**src/rtl/rpn_pkg.sv**
```systemverilog
// Shared definitions for the RPN key-entry front end.
// Holds the key codes, the operator encodings, the FSM state types and the
// key-code to operator mapping.
package rpn_pkg;

   localparam logic [3:0] KEY_ENTER = 4'd10;
   localparam logic [3:0] KEY_MUL   = 4'd11;
   localparam logic [3:0] KEY_ADD   = 4'd12;
   localparam logic [3:0] KEY_SUB   = 4'd13;
   localparam logic [3:0] KEY_POP   = 4'd14;
   localparam logic [3:0] KEY_CLEAR = 4'd15;

   localparam logic [1:0] OP_MUL = 2'd0;
   localparam logic [1:0] OP_ADD = 2'd1;
   localparam logic [1:0] OP_SUB = 2'd2;

   typedef enum logic {ST_IDLE, ST_ISSUE_OP} cmd_state_t;
   typedef enum logic {DB_WAIT_PRESS, DB_WAIT_RELEASE} db_state_t;

   function automatic logic [1:0] key_to_op(input logic [3:0] code);
      case (code)
         KEY_ADD: key_to_op = OP_ADD;
         KEY_SUB: key_to_op = OP_SUB;
         default: key_to_op = OP_MUL;
      endcase
   endfunction

endpackage

```
**src/rtl/rpn_key_entry_if.sv**
```systemverilog
// Control bundle from the key-entry front end to the RPN stack stage.
//   in[7:0]       operand, valid with get_input, held afterwards
//   operator[1:0] operation, valid with get_operator, held afterwards
//   get_input     one-cycle push pulse
//   get_operator  one-cycle operate pulse
//   pop           one-cycle pop pulse
//   delete        one-cycle clear-stack pulse
// master: key-entry side (drives), slave: stack side (receives).
interface rpn_key_entry_if;
   logic [7:0] in;
   logic [1:0] operator;
   logic       get_input;
   logic       get_operator;
   logic       pop;
   logic       delete;

   modport master (output in, output operator, output get_input,
                   output get_operator, output pop, output delete);
   modport slave  (input in, input operator, input get_input,
                   input get_operator, input pop, input delete);
endinterface

```
**src/rtl/key_debounce.sv**
```systemverilog
// Synchronises the raw key_valid level and debounces press and release.
// A press is accepted after DB_CYCLES consecutive synced 1 samples; the next
// press is armed only after DB_CYCLES consecutive synced 0 samples.
// Ports: clk, rst_n, key_valid (raw level), accept (one-cycle strobe).
module key_debounce
   import rpn_pkg::*;
#(
   parameter int DB_CYCLES = 16,
   parameter int DB_W      = $clog2(DB_CYCLES + 1)
) (
   input  logic clk,
   input  logic rst_n,
   input  logic key_valid,
   output logic accept
);

   logic [1:0]      sync_q;
   logic [DB_W-1:0] cnt;
   db_state_t       state;
   logic            level_ok;

   // The level being qualified depends on which edge we are waiting for.
   assign level_ok = (state == DB_WAIT_RELEASE) ? ~sync_q[1] : sync_q[1];

   always_ff @(posedge clk or negedge rst_n) begin
      if (!rst_n) begin
         sync_q <= 2'b00;
         cnt    <= '0;
         state  <= DB_WAIT_PRESS;
         accept <= 1'b0;
      end else begin
         sync_q <= {sync_q[0], key_valid};
         accept <= 1'b0;
         if (!level_ok) begin
            cnt <= '0;
         end else if (cnt == DB_W'(DB_CYCLES - 1)) begin
            cnt <= '0;
            if (state == DB_WAIT_PRESS) begin
               state  <= DB_WAIT_RELEASE;
               accept <= 1'b1;
            end else begin
               state <= DB_WAIT_PRESS;
            end
         end else begin
            cnt <= cnt + 1'b1;
         end
      end
   end

endmodule

```
**src/rtl/rpn_key_entry.sv**
```systemverilog
// RPN keypad front end: debounces key presses, accumulates decimal digits
// into an 8-bit operand and issues one stack command per accepted key.
// Ports: clk, rst_n, key_valid/key_code (raw keypad), stk (master side of
// rpn_key_entry_if), entry_val/entry_active/entry_ovf (display status).
// Build option: RPN_BACKSPACE_EN turns POP on an active entry into backspace.
//
// state       | meaning
// ST_IDLE     | waiting for an accepted key
// ST_ISSUE_OP | implicit push just issued, operate pulse follows
module rpn_key_entry
   import rpn_pkg::*;
#(
   parameter int DB_CYCLES = 16,
   parameter int DB_W      = $clog2(DB_CYCLES + 1)
) (
   input  logic             clk,
   input  logic             rst_n,
   input  logic             key_valid,
   input  logic [3:0]       key_code,
   rpn_key_entry_if.master  stk,
   output logic [7:0]       entry_val,
   output logic             entry_active,
   output logic             entry_ovf
);

   logic accept;

   key_debounce #(.DB_CYCLES(DB_CYCLES), .DB_W(DB_W)) u_debounce (
      .clk       (clk),
      .rst_n     (rst_n),
      .key_valid (key_valid),
      .accept    (accept)
   );

   cmd_state_t state, state_nxt;
   logic [7:0]  in_nxt, val_nxt;
   logic [1:0]  op_nxt;
   logic        gi_nxt, go_nxt, pop_nxt, del_nxt, act_nxt, ovf_nxt;
   logic [11:0] prod;
`ifdef RPN_BACKSPACE_EN
   logic [7:0]  quo;
   assign quo = entry_val / 8'd10;
`endif

   // Widened so the overflow test sees the untruncated value.
   assign prod = {4'b0000, entry_val} * 12'd10 + {8'h00, key_code};

   always_comb begin
      state_nxt = state;
      in_nxt    = stk.in;
      op_nxt    = stk.operator;
      val_nxt   = entry_val;
      act_nxt   = entry_active;
      ovf_nxt   = entry_ovf;
      gi_nxt    = 1'b0;
      go_nxt    = 1'b0;
      pop_nxt   = 1'b0;
      del_nxt   = 1'b0;
      case (state)
         ST_ISSUE_OP: begin
            go_nxt    = 1'b1;
            state_nxt = ST_IDLE;
         end
         default: begin
            if (accept) begin
               if (key_code < KEY_ENTER) begin
                  if (prod <= 12'd255) begin
                     val_nxt = prod[7:0];
                     act_nxt = 1'b1;
                  end else begin
                     ovf_nxt = 1'b1;
                  end
               end else if (key_code == KEY_ENTER || key_code == KEY_MUL ||
                            key_code == KEY_ADD   || key_code == KEY_SUB) begin
                  if (key_code != KEY_ENTER) op_nxt = key_to_op(key_code);
                  if (entry_active) begin
                     in_nxt  = entry_val;
                     gi_nxt  = 1'b1;
                     val_nxt = 8'h00;
                     act_nxt = 1'b0;
                     ovf_nxt = 1'b0;
                     if (key_code != KEY_ENTER) state_nxt = ST_ISSUE_OP;
                  end else if (key_code != KEY_ENTER) begin
                     go_nxt = 1'b1;
                  end
               end else if (key_code == KEY_POP) begin
`ifdef RPN_BACKSPACE_EN
                  if (entry_active) begin
                     val_nxt = quo;
                     ovf_nxt = 1'b0;
                     act_nxt = (quo != 8'h00) || (entry_val >= 8'd10);
                  end else begin
                     pop_nxt = 1'b1;
                  end
`else
                  pop_nxt = 1'b1;
`endif
               end else begin
                  del_nxt = 1'b1;
                  val_nxt = 8'h00;
                  act_nxt = 1'b0;
                  ovf_nxt = 1'b0;
               end
            end
         end
      endcase
   end

   always_ff @(posedge clk or negedge rst_n) begin
      if (!rst_n) begin
         state            <= ST_IDLE;
         stk.in           <= 8'h00;
         stk.operator     <= 2'b00;
         stk.get_input    <= 1'b0;
         stk.get_operator <= 1'b0;
         stk.pop          <= 1'b0;
         stk.delete       <= 1'b0;
         entry_val        <= 8'h00;
         entry_active     <= 1'b0;
         entry_ovf        <= 1'b0;
      end else begin
         state            <= state_nxt;
         stk.in           <= in_nxt;
         stk.operator     <= op_nxt;
         stk.get_input    <= gi_nxt;
         stk.get_operator <= go_nxt;
         stk.pop          <= pop_nxt;
         stk.delete       <= del_nxt;
         entry_val        <= val_nxt;
         entry_active     <= act_nxt;
         entry_ovf        <= ovf_nxt;
      end
   end

endmodule

```
**src/flat_wrapper.sv**
```systemverilog
// flat-port wrapper written by rule: the top's interface ports become plain ports
module rpn_key_entry_flat import rpn_pkg::*;
#(
   parameter int DB_CYCLES = 16,
   parameter int DB_W      = $clog2(DB_CYCLES + 1)
)
  (clk, rst_n, key_valid, key_code, entry_val, entry_active, entry_ovf, stk_in, stk_operator, stk_get_input, stk_get_operator, stk_pop, stk_delete);
  rpn_key_entry_if stk_i ();
  input  logic clk;
  input  logic rst_n;
  input  logic key_valid;
  input  logic [3:0] key_code;
  output logic [7:0] entry_val;
  output logic entry_active;
  output logic entry_ovf;
  output wire logic [$bits(stk_i.in)-1:0] stk_in;
  output wire logic [$bits(stk_i.operator)-1:0] stk_operator;
  output wire logic [$bits(stk_i.get_input)-1:0] stk_get_input;
  output wire logic [$bits(stk_i.get_operator)-1:0] stk_get_operator;
  output wire logic [$bits(stk_i.pop)-1:0] stk_pop;
  output wire logic [$bits(stk_i.delete)-1:0] stk_delete;
  assign stk_in = stk_i.in;
  assign stk_operator = stk_i.operator;
  assign stk_get_input = stk_i.get_input;
  assign stk_get_operator = stk_i.get_operator;
  assign stk_pop = stk_i.pop;
  assign stk_delete = stk_i.delete;
  rpn_key_entry #(.DB_CYCLES(DB_CYCLES), .DB_W(DB_W)) u_core (.clk(clk), .rst_n(rst_n), .key_valid(key_valid), .key_code(key_code), .stk(stk_i), .entry_val(entry_val), .entry_active(entry_active), .entry_ovf(entry_ovf));
endmodule
```
**config.mk**
```make
export PLATFORM = asap7
export DESIGN_NAME = rpn_key_entry_flat
export DESIGN_NICKNAME = d
export VERILOG_FILES = /design/src/rtl/rpn_pkg.sv /design/src/rtl/rpn_key_entry_if.sv /design/src/rtl/key_debounce.sv /design/src/rtl/rpn_key_entry.sv /design/src/flat_wrapper.sv
export SDC_FILE = /design/constraint.sdc
export NUM_CORES = 1
export LEC_CHECK = 0
export ABC_AREA = 1
export ABC_CLOCK_PERIOD_IN_PS = 1340
export BUFFER_PORTS_ARGS = -buffer_cell BUFx2_ASAP7_75t_R
export CAP_MARGIN = 20
export CORE_MARGIN = 2.5
export CORE_UTILIZATION = 60
export CORNER = TC
export DETAILED_ROUTE_END_ITERATION = 7
export PLACE_DENSITY = 0.93
export SETUP_SLACK_MARGIN = 40.0
export SLEW_MARGIN = 20
export SYNTH_ARGS = -nofsm -noshare
export SYNTH_HDL_FRONTEND = slang
export SYNTH_HIERARCHICAL = 1
export SYNTH_MINIMUM_KEEP_SIZE = 0
export SYNTH_SLANG_ARGS = --single-unit
```
**constraint.sdc**
```tcl
# times in ps, capacitances in fF
create_clock -name clk -period 1340 [get_ports clk]
set_input_delay 0 -clock clk [delete_from_list [all_inputs] [get_ports clk]]
set_output_delay 0 -clock clk [all_outputs]
set_load 10 [all_outputs]
```
==> results.yml, run 1 <==
run_status:
  status: "complete, but fails checks"
  violations: "negative hold slack"
placement:
  place_ws_ps: 778.4
  port_buffers: 30
  dp_hpwl_um: 523.5
  gp_congestion: 0.5227
synthesis:
  synth_area_sq_um: 35.69
  ys_seq_area_frac: 0.3611
  synthCells: 275
  synthTopCellsByArea: "DFFASRHQNx1, NAND2x1, NOR2x1"
  ys_types: 32
  async_flop_share: 1.000
  synth_top_area_share: 0.3611
  synth_comb_area_leader: "simple AND/OR/NAND/NOR gates"
  synth_xor_area_frac: 0.07761
  synth_top_area_cell: "DFFASRHQNx1"
  synth-warning-count: 34
  synth_top_flop_cell: "DFFASRHQNx1"
  yosys.area_share.simple: 0.3203
  synth.most_common_cell: "NAND2x1"
  avgSynthCellArea_sq_um: 0.1298
  synth.top_cells.by_count: "NAND2x1, INVx1, DFFASRHQNx1"
  synth_compound_area_frac: 0.1258
  synth_fa_ha_area_frac: 0.02288
  ys_ff_latch: 34
route:
  routed_wl_um: 657
  postRouteAntennaNets: 0
  wire_per_inst_um: 1.614
  via_count: 2421
  drc: 0
  via_per_inst: 5.948
  dr.pass1.iters: 3
  drt_iter0_drc: 39
setup_path:
  reg2reg_to: "u_core/entry_val[6]"
  path_max_fanout: 8
  crit_type: "register to register"
  arrival_ps: 599
  required_ps: 1374
  r2r-start: "u_core/entry_val[2]"
  reg2reg_slack_ps: 775
  cp-end-kind: "register"
  start_kind: "register"
  rr_worst_depth: 16
die:
  dieArea_sq_um: 161.6
  core_sq_um: 55.90
  io_pins: 31
  chipWidth_um: 12.71
  rows: 27
  die_y_um: 12.71
  start_util: 0.6385
sta:
  rsz0062_at_grt: "false"
  worstMarginPinSlew_ps: 149.8
  fin_skew_ps: 5.889
  slew_viol_final: 0
  tns_ps: 0
  worst_hold_slack_ps: -0.4719
  maxSlewHeadroom: 0.5319
  layout_setup_ws_ps: 774.8
  fin_crit_ps: 565.2
  fmax_ghz: 1.769
  setup_violations: 0
  period_share: 0.4218
  finalHoldViolCount: 2
clock_network:
  htree_levels: 2
  ctsHoldBuffers: 15
  tritoncts.num_buffers: 5
  clk_pin_slew_ps: 37
  root_buffer: "BUFx2"
  cts_setup_buffers: 0
  clk_latency_ps: 53
  clock_path_buffers: 2
  cts.sinks: 34
  cts.repair.resized: 0
  cts_tree: "built"
power_and_ir_drop:
  power_density_nw_per_um2: 1012
  p_leak_uw: 0.03411
  vdd_drop_max_v: 0.0005291
finish:
  fillers: 267
  diodes: 0
  nets: 363
  area_growth_pct: 17.20
  layout-drive-gt1-share: 0.2833
  regArea_sq_um: 12.89
  multiInputGateArea_sq_um: 19.51
flow_run:
  cap_violations: 0
global_routing:
  grt_pass1_vias: 2308
  grt-ovfl-total: 0
  grt_pass1_wl_mm: 1.097
  grt_usage: 0.05059
  grt_max_degree: 35
worst_hold_path:
  hp-class: "input pin to async pin"
registers in the layout, indices dropped and copies added (netlist names), 2 cells and up:
name	count
u_core/entry_val	8
u_core/u_debounce/cnt	5
u_core/u_debounce/sync_q	2
u_core/stk.operator	2
u_core/stk.in	8
worst max-delay path by stage:
stage | startpoint | to | slack, ps | depth (start not counted)
global route | u_core/entry_val[2] | u_core/entry_val[6] | 749 | 16
finish | u_core/entry_val[2] | u_core/entry_val[6] | 775 | 16
floorplan | u_core/entry_val[0] | u_core/entry_val[7] | 813 | 19
CTS | u_core/entry_val[2] | u_core/entry_val[6] | 776 | 16
detailed placement | u_core/entry_val[2] | u_core/entry_val[6] | 778 | 16
global placement | u_core/entry_val[2] | u_core/entry_val[6] | 790 | 16
final cells by class:
cell class / count / area share
timing repair buffer: 45 / 0.07842
tap: 54 / 0.03764
multi-input combinational: 180 / 0.4664
tie: 34 / 0.03555
clock inverter: 2 / 0.003486
sequential: 34 / 0.3081
clock buffer: 6 / 0.01290
inverter: 52 / 0.05751
kinds of logic after synthesis:
logic type | after synthesis
AOI/OAI and AO/OA | 41
adders and majority gates | 4
other | 2
and+or+nand+nor | 118
buffers and inverters | 59
xor gates and xnor gates | 17
DFF | 34
worst max-delay path, cell delays in order (launching register included):
cell and delay [ps]:
DFFASRHQNx1 96, NOR2x1 45, NAND2x2 29, FAx1 80, INVx1 27, NOR3x1 20
NAND2x1 18, AOI21x1 16, NAND2x1 20, NOR2x2 16, FAx1 37, AND2x2 30
INVx1 12, AOI21x1 15, OAI21x1 47, NAND2x1 21, NAND2x1 15
where the power goes:
part	internal [uW]	switching, uW	total (uW)
clock	6.91	10.6	17.6
combinational	1.54	2.94	4.51
sequential	19.9	0.383	20.2
per-layer routing:
metal | vias to the layer above | wire length (um) | global-route usage
M7 | - | 0 | 0
M6 | 0 | 0 | 0
M5 | 0 | 17 | 0.01190
M4 | 27 | 68 | 0.01312
M3 | 170 | 359 | 0.1142
M2 | 1281 | 213 | 0.1032
M1 | 943 | - | -
metrics by stage:
stage	utilization	std cells	power (uW)	hold WS, ps	area (sq um)
global route	0.7483	407	43.30	0.1937	41.83
finish	0.7483	407	42.32	-0.4719	41.83
detailed placement	0.7165	384	24.71	5.574	40.05
floorplan	-	307	23.55	-21.16	37.09
global placement	0.7165	384	24.66	5.523	40.05
CTS	0.7483	407	41.81	0.5228	41.83
cell usage in the layout, fill, tap and decap left out, drive strengths merged:
| master | n |
|---|---|
| AO32 | 1 |
| AND3 | 10 |
| AOI21 | 13 |
| NOR3 | 2 |
| AND5 | 1 |
| BUF | 51 |
| OAI21 | 9 |
| XOR2 | 12 |
| DFFASRHQN | 34 |
| NAND3 | 5 |
| AOI22 | 2 |
| AND2 | 11 |
| XNOR2 | 5 |
| NAND2 | 51 |
| AO21 | 11 |
| OR4 | 1 |
| NOR2 | 32 |
| INV | 54 |
| OA22 | 1 |
| OR3 | 5 |
| TIEHI | 34 |
| OA21 | 4 |
| FA | 4 |
Power figures use the tool's default switching activity.
==> run 2, diff against run 1 <==
--- a/config.mk
+++ b/config.mk
@@ -5,15 +5,15 @@
 export SDC_FILE = /design/constraint.sdc
 export NUM_CORES = 1
 export LEC_CHECK = 0
-export ABC_AREA = 1
-export ABC_CLOCK_PERIOD_IN_PS = 1340
+export ABC_AREA = 0
+export ABC_CLOCK_PERIOD_IN_PS = 535
 export BUFFER_PORTS_ARGS = -buffer_cell BUFx2_ASAP7_75t_R
 export CAP_MARGIN = 20
 export CORE_MARGIN = 2.5
-export CORE_UTILIZATION = 60
+export CORE_UTILIZATION = 59
 export CORNER = TC
 export DETAILED_ROUTE_END_ITERATION = 7
-export PLACE_DENSITY = 0.93
+export PLACE_DENSITY = 0.92
 export SETUP_SLACK_MARGIN = 40.0
 export SLEW_MARGIN = 20
 export SYNTH_ARGS = -nofsm -noshare
==> constraint.sdc (replaced) <==
# times in ps, capacitances in fF
create_clock -name clk -period 535 [get_ports clk]
set_input_delay 0 -clock clk [delete_from_list [all_inputs] [get_ports clk]]
set_output_delay 0 -clock clk [all_outputs]
set_load 10 [all_outputs]
==> run 2 against run 1 <==
The flow finishes with violations (negative setup slack). Largest cell class unchanged. Die area is 2.2% lower. Via count rose by 6.9%. Area after synthesis fell by 5.2%. Synthesized cell count down 11%.
==> results.yml, run 2 <==
die:
  core_sq_um: 54.72
  io_pins: 31
  start_util: 0.6184
  die_y_um: 12.57
  rows: 27
  chipWidth_um: 12.57
  dieArea_sq_um: 158.1
clock_network:
  tritoncts.num_buffers: 5
  htree_levels: 2
  clock_path_buffers: 2
  cts.sinks: 34
  clk_pin_slew_ps: 38
  clk_latency_ps: 55
  root_buffer: "BUFx2"
  cts_tree: "built"
global_routing:
  grt-ovfl-total: 0
  grt_max_degree: 35
  grt_pass1_wl_mm: 1.194
  grt_usage: 0.05682
  grt_pass1_vias: 2445
synthesis:
  synth_fa_ha_area_frac: 0.03188
  synth_xor_area_frac: 0.09565
  synth_top_flop_cell: "DFFASRHQNx1"
  ys_types: 38
  synth_top_area_share: 0.3809
  avgSynthCellArea_sq_um: 0.1376
  synth.top_cells.by_count: "DFFASRHQNx1, INVx1, AND3x1, NAND2x1, OA21x2"
  async_flop_share: 1.000
  synthCells: 246
  synth_compound_area_frac: 0.1969
  ys_ff_latch: 34
  synth_area_sq_um: 33.84
  synth-warning-count: 34
  synthTopCellsByArea: "DFFASRHQNx1, XNOR2x2, AND3x1"
  synth_top_area_cell: "DFFASRHQNx1"
  yosys.area_share.simple: 0.1986
  synth_comb_area_leader: "simple AND/OR/NAND/NOR gates"
  ys_seq_area_frac: 0.3809
sta:
  fin_skew_ps: 5.950
  rsz0062_at_grt: "true"
  maxSlewHeadroom: 0.5219
  worst_hold_slack_ps: 3.508
  setup_violations: 2
  period_share: 1.003
  worstMarginPinSlew_ps: 153.0
  layout_setup_ws_ps: -1.781
  slew_viol_final: 0
  fmax_ghz: 1.863
  finalHoldViolCount: 0
  fin_crit_ps: 536.8
flow_run:
  cap_violations: 0
route:
  route.m4.wl_um: 97
  dr.pass1.iters: 3
  wl_m2_um: 221
  postRouteAntennaNets: 0
  via_count: 2588
  via_per_inst: 6.438
  routed_wl_um: 743
  wire_per_inst_um: 1.848
  drc: 0
  wl_m3_um: 401
  drt_iter0_drc: 79
placement:
  placed_cells_incl_taps: 362
  dp_hpwl_um: 509.8
  port_buffers: 30
  gp_congestion: 0.5459
finish:
  layout-drive-gt1-share: 0.4282
  layout_common_cells: "BUFx2, DFFASRHQNx1, TIEHIx1"
  finalNonFillerCells: 402
  nets: 358
  area_growth_pct: 25.12
  regArea_sq_um: 12.89
  fillers: 244
  diodes: 0
  post-route-util: 0.7738
  top_regs: "u_core/entry_val: 8 flops, u_core/stk.in: 8 flops, u_core/u_debounce/cnt: 5 flops"
  mostFrequentLayoutCell: "BUFx2"
  multiInputGateArea_sq_um: 17.89
run_status:
  violations: "negative setup slack"
  status: "complete, but fails checks"
power_and_ir_drop:
  clkPwrFrac: 0.312
  p_comb_frac: 0.313
  p_sw_uw: 52.78
  p_leak_uw: 0.03526
  power_density_nw_per_um2: 3095
  p_seq_frac: 0.375
  internal-power_uw: 78.24
  vdd_drop_max_v: 0.0008888
  p_total_uw: 131.1
  p_sw_frac: 0.4027
setup_path:
  required_ps: 573
  arrival_ps: 575
  path_max_fanout: 7
  start_kind: "register"
  cp-end-kind: "register"
  crit_type: "register to register"
worst_hold_path:
  hp-class: "input pin to register"
run 2: cell count changes in the layout (fill, tap and decap cells not counted), moves of 11 or more:
cell / delta
NAND2x1: -30
BUFx3: +23
NOR2x1: -21
INVx1: -13
OA21x2: +11
run 2: power groups by stage:
stage	Clock (uW)	Combinational [uW]	Sequential, uW
final	40.9	41.0	49.1
after global routing	43.3	42.6	49.2
after CTS	40.8	39.4	49.1
after global placement	0	35.3	50.7
after floorplan	0	30.3	50.4
after detailed placement	0	35.8	50.8
run 2: stage by stage:
stage	instance area (sq um)	setup WS [ps]	setup TNS, ps
finish	42.34	-1.781	-3.216
global placement	38.88	10.46	0
CTS	41.63	1.046	0
detailed placement	38.88	3.470	0
global route	42.34	-17.72	-93.22
floorplan	35.25	-31.91	-205.6
run 2: layout make-up:
class,count,share of cell area
flip-flops and latches,34,0.3044
inverters,39,0.04236
tie cells,34,0.03512
multi-input cells,158,0.4225
repair buffers,75,0.1439
clock buffers,5,0.008609
clock inverters,3,0.005854
well taps,54,0.03719
run 2: timing repair:
action                                  CTS  global route
pin swaps                                10            16
cloned                                    1             0
hold endpoints to repair                 43             1
gates resized for setup                   5             2
endpoints found under the setup margin    8             8
setup buffers                             7             6
hold buffers                             17             1
run 2: worst max-delay path, cell delays in order (launching register included):
cell and delay, ps:
DFFASRHQNx1 73, XNOR2x2 43, OR2x2 27, FAx1 32, INVx1 24, NAND2x1 18
AOI22x1 19, MAJx2 31, AO221x1 31, INVx2 10, FAx1 51, NAND2x1 17
NOR2x1 15, AND5x1 42, AOI211x1 19, BUFx6f 31, NAND2x1 12, OA21x2 23
run 2: cells by family after synthesis:
family	Yosys count
flops	34
other cells	2
compound gates	60
fa+ha+maj	6
simple gates	72
xor+xnor	20
buf+inv	52
run 2: per-layer routing:
metal | track usage | part of all wire
M2 | 0.1116 | 0.30
M5 | 0.01828 | 0.030
M7 | 0 | 0
M3 | 0.1288 | 0.54
M6 | 0 | 0
M4 | 0.01301 | 0.13
run 2: worst paths after layout:
path	from	to	slack [ps]	cells after the start
hold / removal	key_code[2]	u_core/stk.operator[0]	4	5
setup reg to reg	u_core/entry_val[1]	u_core/entry_val[5]	-2	17
hold reg to reg	u_core/u_debounce/sync_q[0]	u_core/u_debounce/sync_q[1]	47	1
max in group asynchronous	rst_n	u_core/entry_val[7]	485	4
setup / recovery	u_core/entry_val[1]	u_core/entry_val[5]	-2	17
min in group asynchronous	rst_n	u_core/u_debounce/state	9	4
==> run 3, diff against run 2 <==
--- a/config.mk
+++ b/config.mk
@@ -7,14 +7,15 @@
 export LEC_CHECK = 0
 export ABC_AREA = 0
 export ABC_CLOCK_PERIOD_IN_PS = 535
-export BUFFER_PORTS_ARGS = -buffer_cell BUFx2_ASAP7_75t_R
 export CAP_MARGIN = 20
 export CORE_MARGIN = 2.5
-export CORE_UTILIZATION = 59
+export CORE_UTILIZATION = 60
 export CORNER = TC
 export DETAILED_ROUTE_END_ITERATION = 7
-export PLACE_DENSITY = 0.92
+export DONT_BUFFER_PORTS = 1
+export PLACE_DENSITY = 0.88
 export SETUP_SLACK_MARGIN = 40.0
+export SKIP_CTS_REPAIR_TIMING = 1
 export SLEW_MARGIN = 20
 export SYNTH_ARGS = -nofsm -noshare
 export SYNTH_HDL_FRONTEND = slang
==> run 3 against run 2 <==
The flow still finishes with violations (negative setup slack). First-iteration DRC count is 18% lower. Maximum frequency is 2.4% lower. Sequential power is essentially flat. Combinational power is 5.1% lower. Global-route usage decreased by 0.59 points. Core utilization is 2.7 points lower. Sequential cell count unchanged. Clock power is 5.6% lower. Wire length shrank 5.5%. Clock skew decreased by 1.2 ps. Die area fell by 1.0%. Critical endpoint unchanged.
==> results.yml, run 3 (synthesis results as in run 2) <==
setup_path:
  reg2reg_slack_ps: -15
  r2r-start: "u_core/entry_val[0]"
  arrival_ps: 584
  required_ps: 569
  start_kind: "register"
  path_max_fanout: 7
  rr_worst_depth: 16
  cp-end-kind: "register"
  reg2reg_to: "u_core/entry_val[5]"
  cp-startpoint: "u_core/entry_val[0]"
  crit_type: "register to register"
sta:
  fin_crit_ps: 549.9
  rsz0062_at_grt: "true"
  layout_setup_ws_ps: -14.93
  worstMarginPinSlew_ps: 148.0
  period_share: 1.028
  finalHoldViolCount: 0
  setup_violations: 8
  maxSlewHeadroom: 0.5376
  worst_hold_slack_ps: 0.03633
  slew_viol_final: 0
  fin_skew_ps: 4.755
  fmax_ghz: 1.818
clock_network:
  cts.sinks: 34
  tritoncts.num_buffers: 5
  htree_levels: 2
  root_buffer: "BUFx2"
  clk_pin_slew_ps: 31
  cts_tree: "built"
  clock_path_buffers: 2
  clk_latency_ps: 51
route:
  drt_iter0_drc: 65
  routed_wl_um: 702
  dr.pass1.iters: 4
  drc: 0
  via_count: 2555
  postRouteAntennaNets: 0
  via_per_inst: 6.724
  wire_per_inst_um: 1.847
power_and_ir_drop:
  power_density_nw_per_um2: 3128
  p_leak_uw: 0.03248
  vdd_drop_max_v: 0.0008457
  internal-power_uw: 80.88
  p_comb_frac: 0.307
  p_sw_uw: 45.97
  p_total_uw: 126.9
  p_sw_frac: 0.3623
  p_seq_frac: 0.389
  clkPwrFrac: 0.305
finish:
  stdcell_area_sq_um: 40.56
  layout-drive-gt1-share: 0.3865
  nets: 338
  area_growth_pct: 19.86
  finalNonFillerCells: 380
  layout_common_cells: "DFFASRHQNx1, TIEHIx1, INVx1"
  top_regs: "u_core/entry_val: 8 flops, u_core/stk.in: 8 flops, u_core/u_debounce/cnt: 5 flops"
  fillers: 277
  diodes: 0
global_routing:
  grt_pass1_wl_mm: 1.019
  top_usage_layer: "M2"
  grt_usage: 0.05087
  grt_use_m2: 0.1083
  use_m3: 0.1018
  grt_pass1_vias: 2071
  m4_usage: 0.01789
  grt_max_degree: 35
  grt-ovfl-total: 0
worst_hold_path:
  hp-class: "input pin to async pin"
placement:
  dp_hpwl_um: 521
  placed_cell_area_sq_um: 37.51
  gp_congestion: 0.5557
  port_buffers: 0
  placed_cells_incl_taps: 342
  place_ws_ps: -4.299
die:
  start_util: 0.6229
  rows: 27
  die_y_um: 12.51
  io_pins: 31
  core_sq_um: 54.33
  dieArea_sq_um: 156.5
  chipWidth_um: 12.51
run_status:
  violations: "negative setup slack"
  status: "complete, but fails checks"
flow_run:
  cap_violations: 0
run 3: cell count changes in the layout (fill, tap and decap cells not counted), sizes merged:
cell and delta:
BUF -19, INV -3
run 3: metal layers:
metal / routed length, um / vias up / part of all wire
M1: - / 926 / -
M2: 224 / 1400 / 0.32
M3: 361 / 202 / 0.51
M4: 90 / 27 / 0.13
M5: 26 / 0 / 0.037
M6: 0 / 0 / 0
M7: 0 / - / 0
run 3: worst max-delay path, stage by stage (launching register included):
cell and delay [ps]:
DFFASRHQNx1 75, OR2x2 33, OR2x2 27, FAx1 39, INVx1 23, BUFx3 23, XNOR2x2 29, AND4x1 32
AND3x2 34, FAx1 53, NAND2x1 17, NOR2x1 15, AND5x1 42, AOI211x1 20, BUFx6f 31, NAND2x1 13
OA21x2 23
run 3: worst max path at each step:
stage,to,slack (ps)
after floorplan,u_core/entry_val[6],-32
after global placement,u_core/entry_val[6],5
after detailed placement,u_core/entry_val[6],-4
after CTS,u_core/entry_val[5],-11
after global routing,u_core/entry_val[5],-28
final,u_core/entry_val[5],-15
run 3: power groups by stage:
stage               Clock [uW]  Sequential [uW]  Combinational, uW
floorplan                    0             50.4               30.3
global placement             0             50.9               32.7
detailed placement           0             50.9               33.0
CTS                       38.1             49.4               33.1
global route              40.0             49.4               40.7
finish                    38.6             49.3               38.9
run 3: area by class of cell:
| class | count | area, sq um | share of cell area |
|---|---|---|---|
| multi-input cells | 158 | 17.73 | 0.4371 |
| flip-flops and latches | 34 | 12.89 | 0.3178 |
| tie cells | 34 | 1.487 | 0.03666 |
| clock buffers | 6 | 0.5395 | 0.01330 |
| repair buffers | 55 | 4.549 | 0.1121 |
| inverters | 39 | 1.793 | 0.04421 |
| well taps | 54 | 1.575 | 0.03882 |
run 3: through the flow:
stage / utilization / setup TNS [ps]
floorplan: - / -205.6
global placement: 0.6906 / 0
detailed placement: 0.6906 / -9.540
CTS: 0.7005 / -26.08
global route: 0.7466 / -180.1
finish: 0.7466 / -58.70
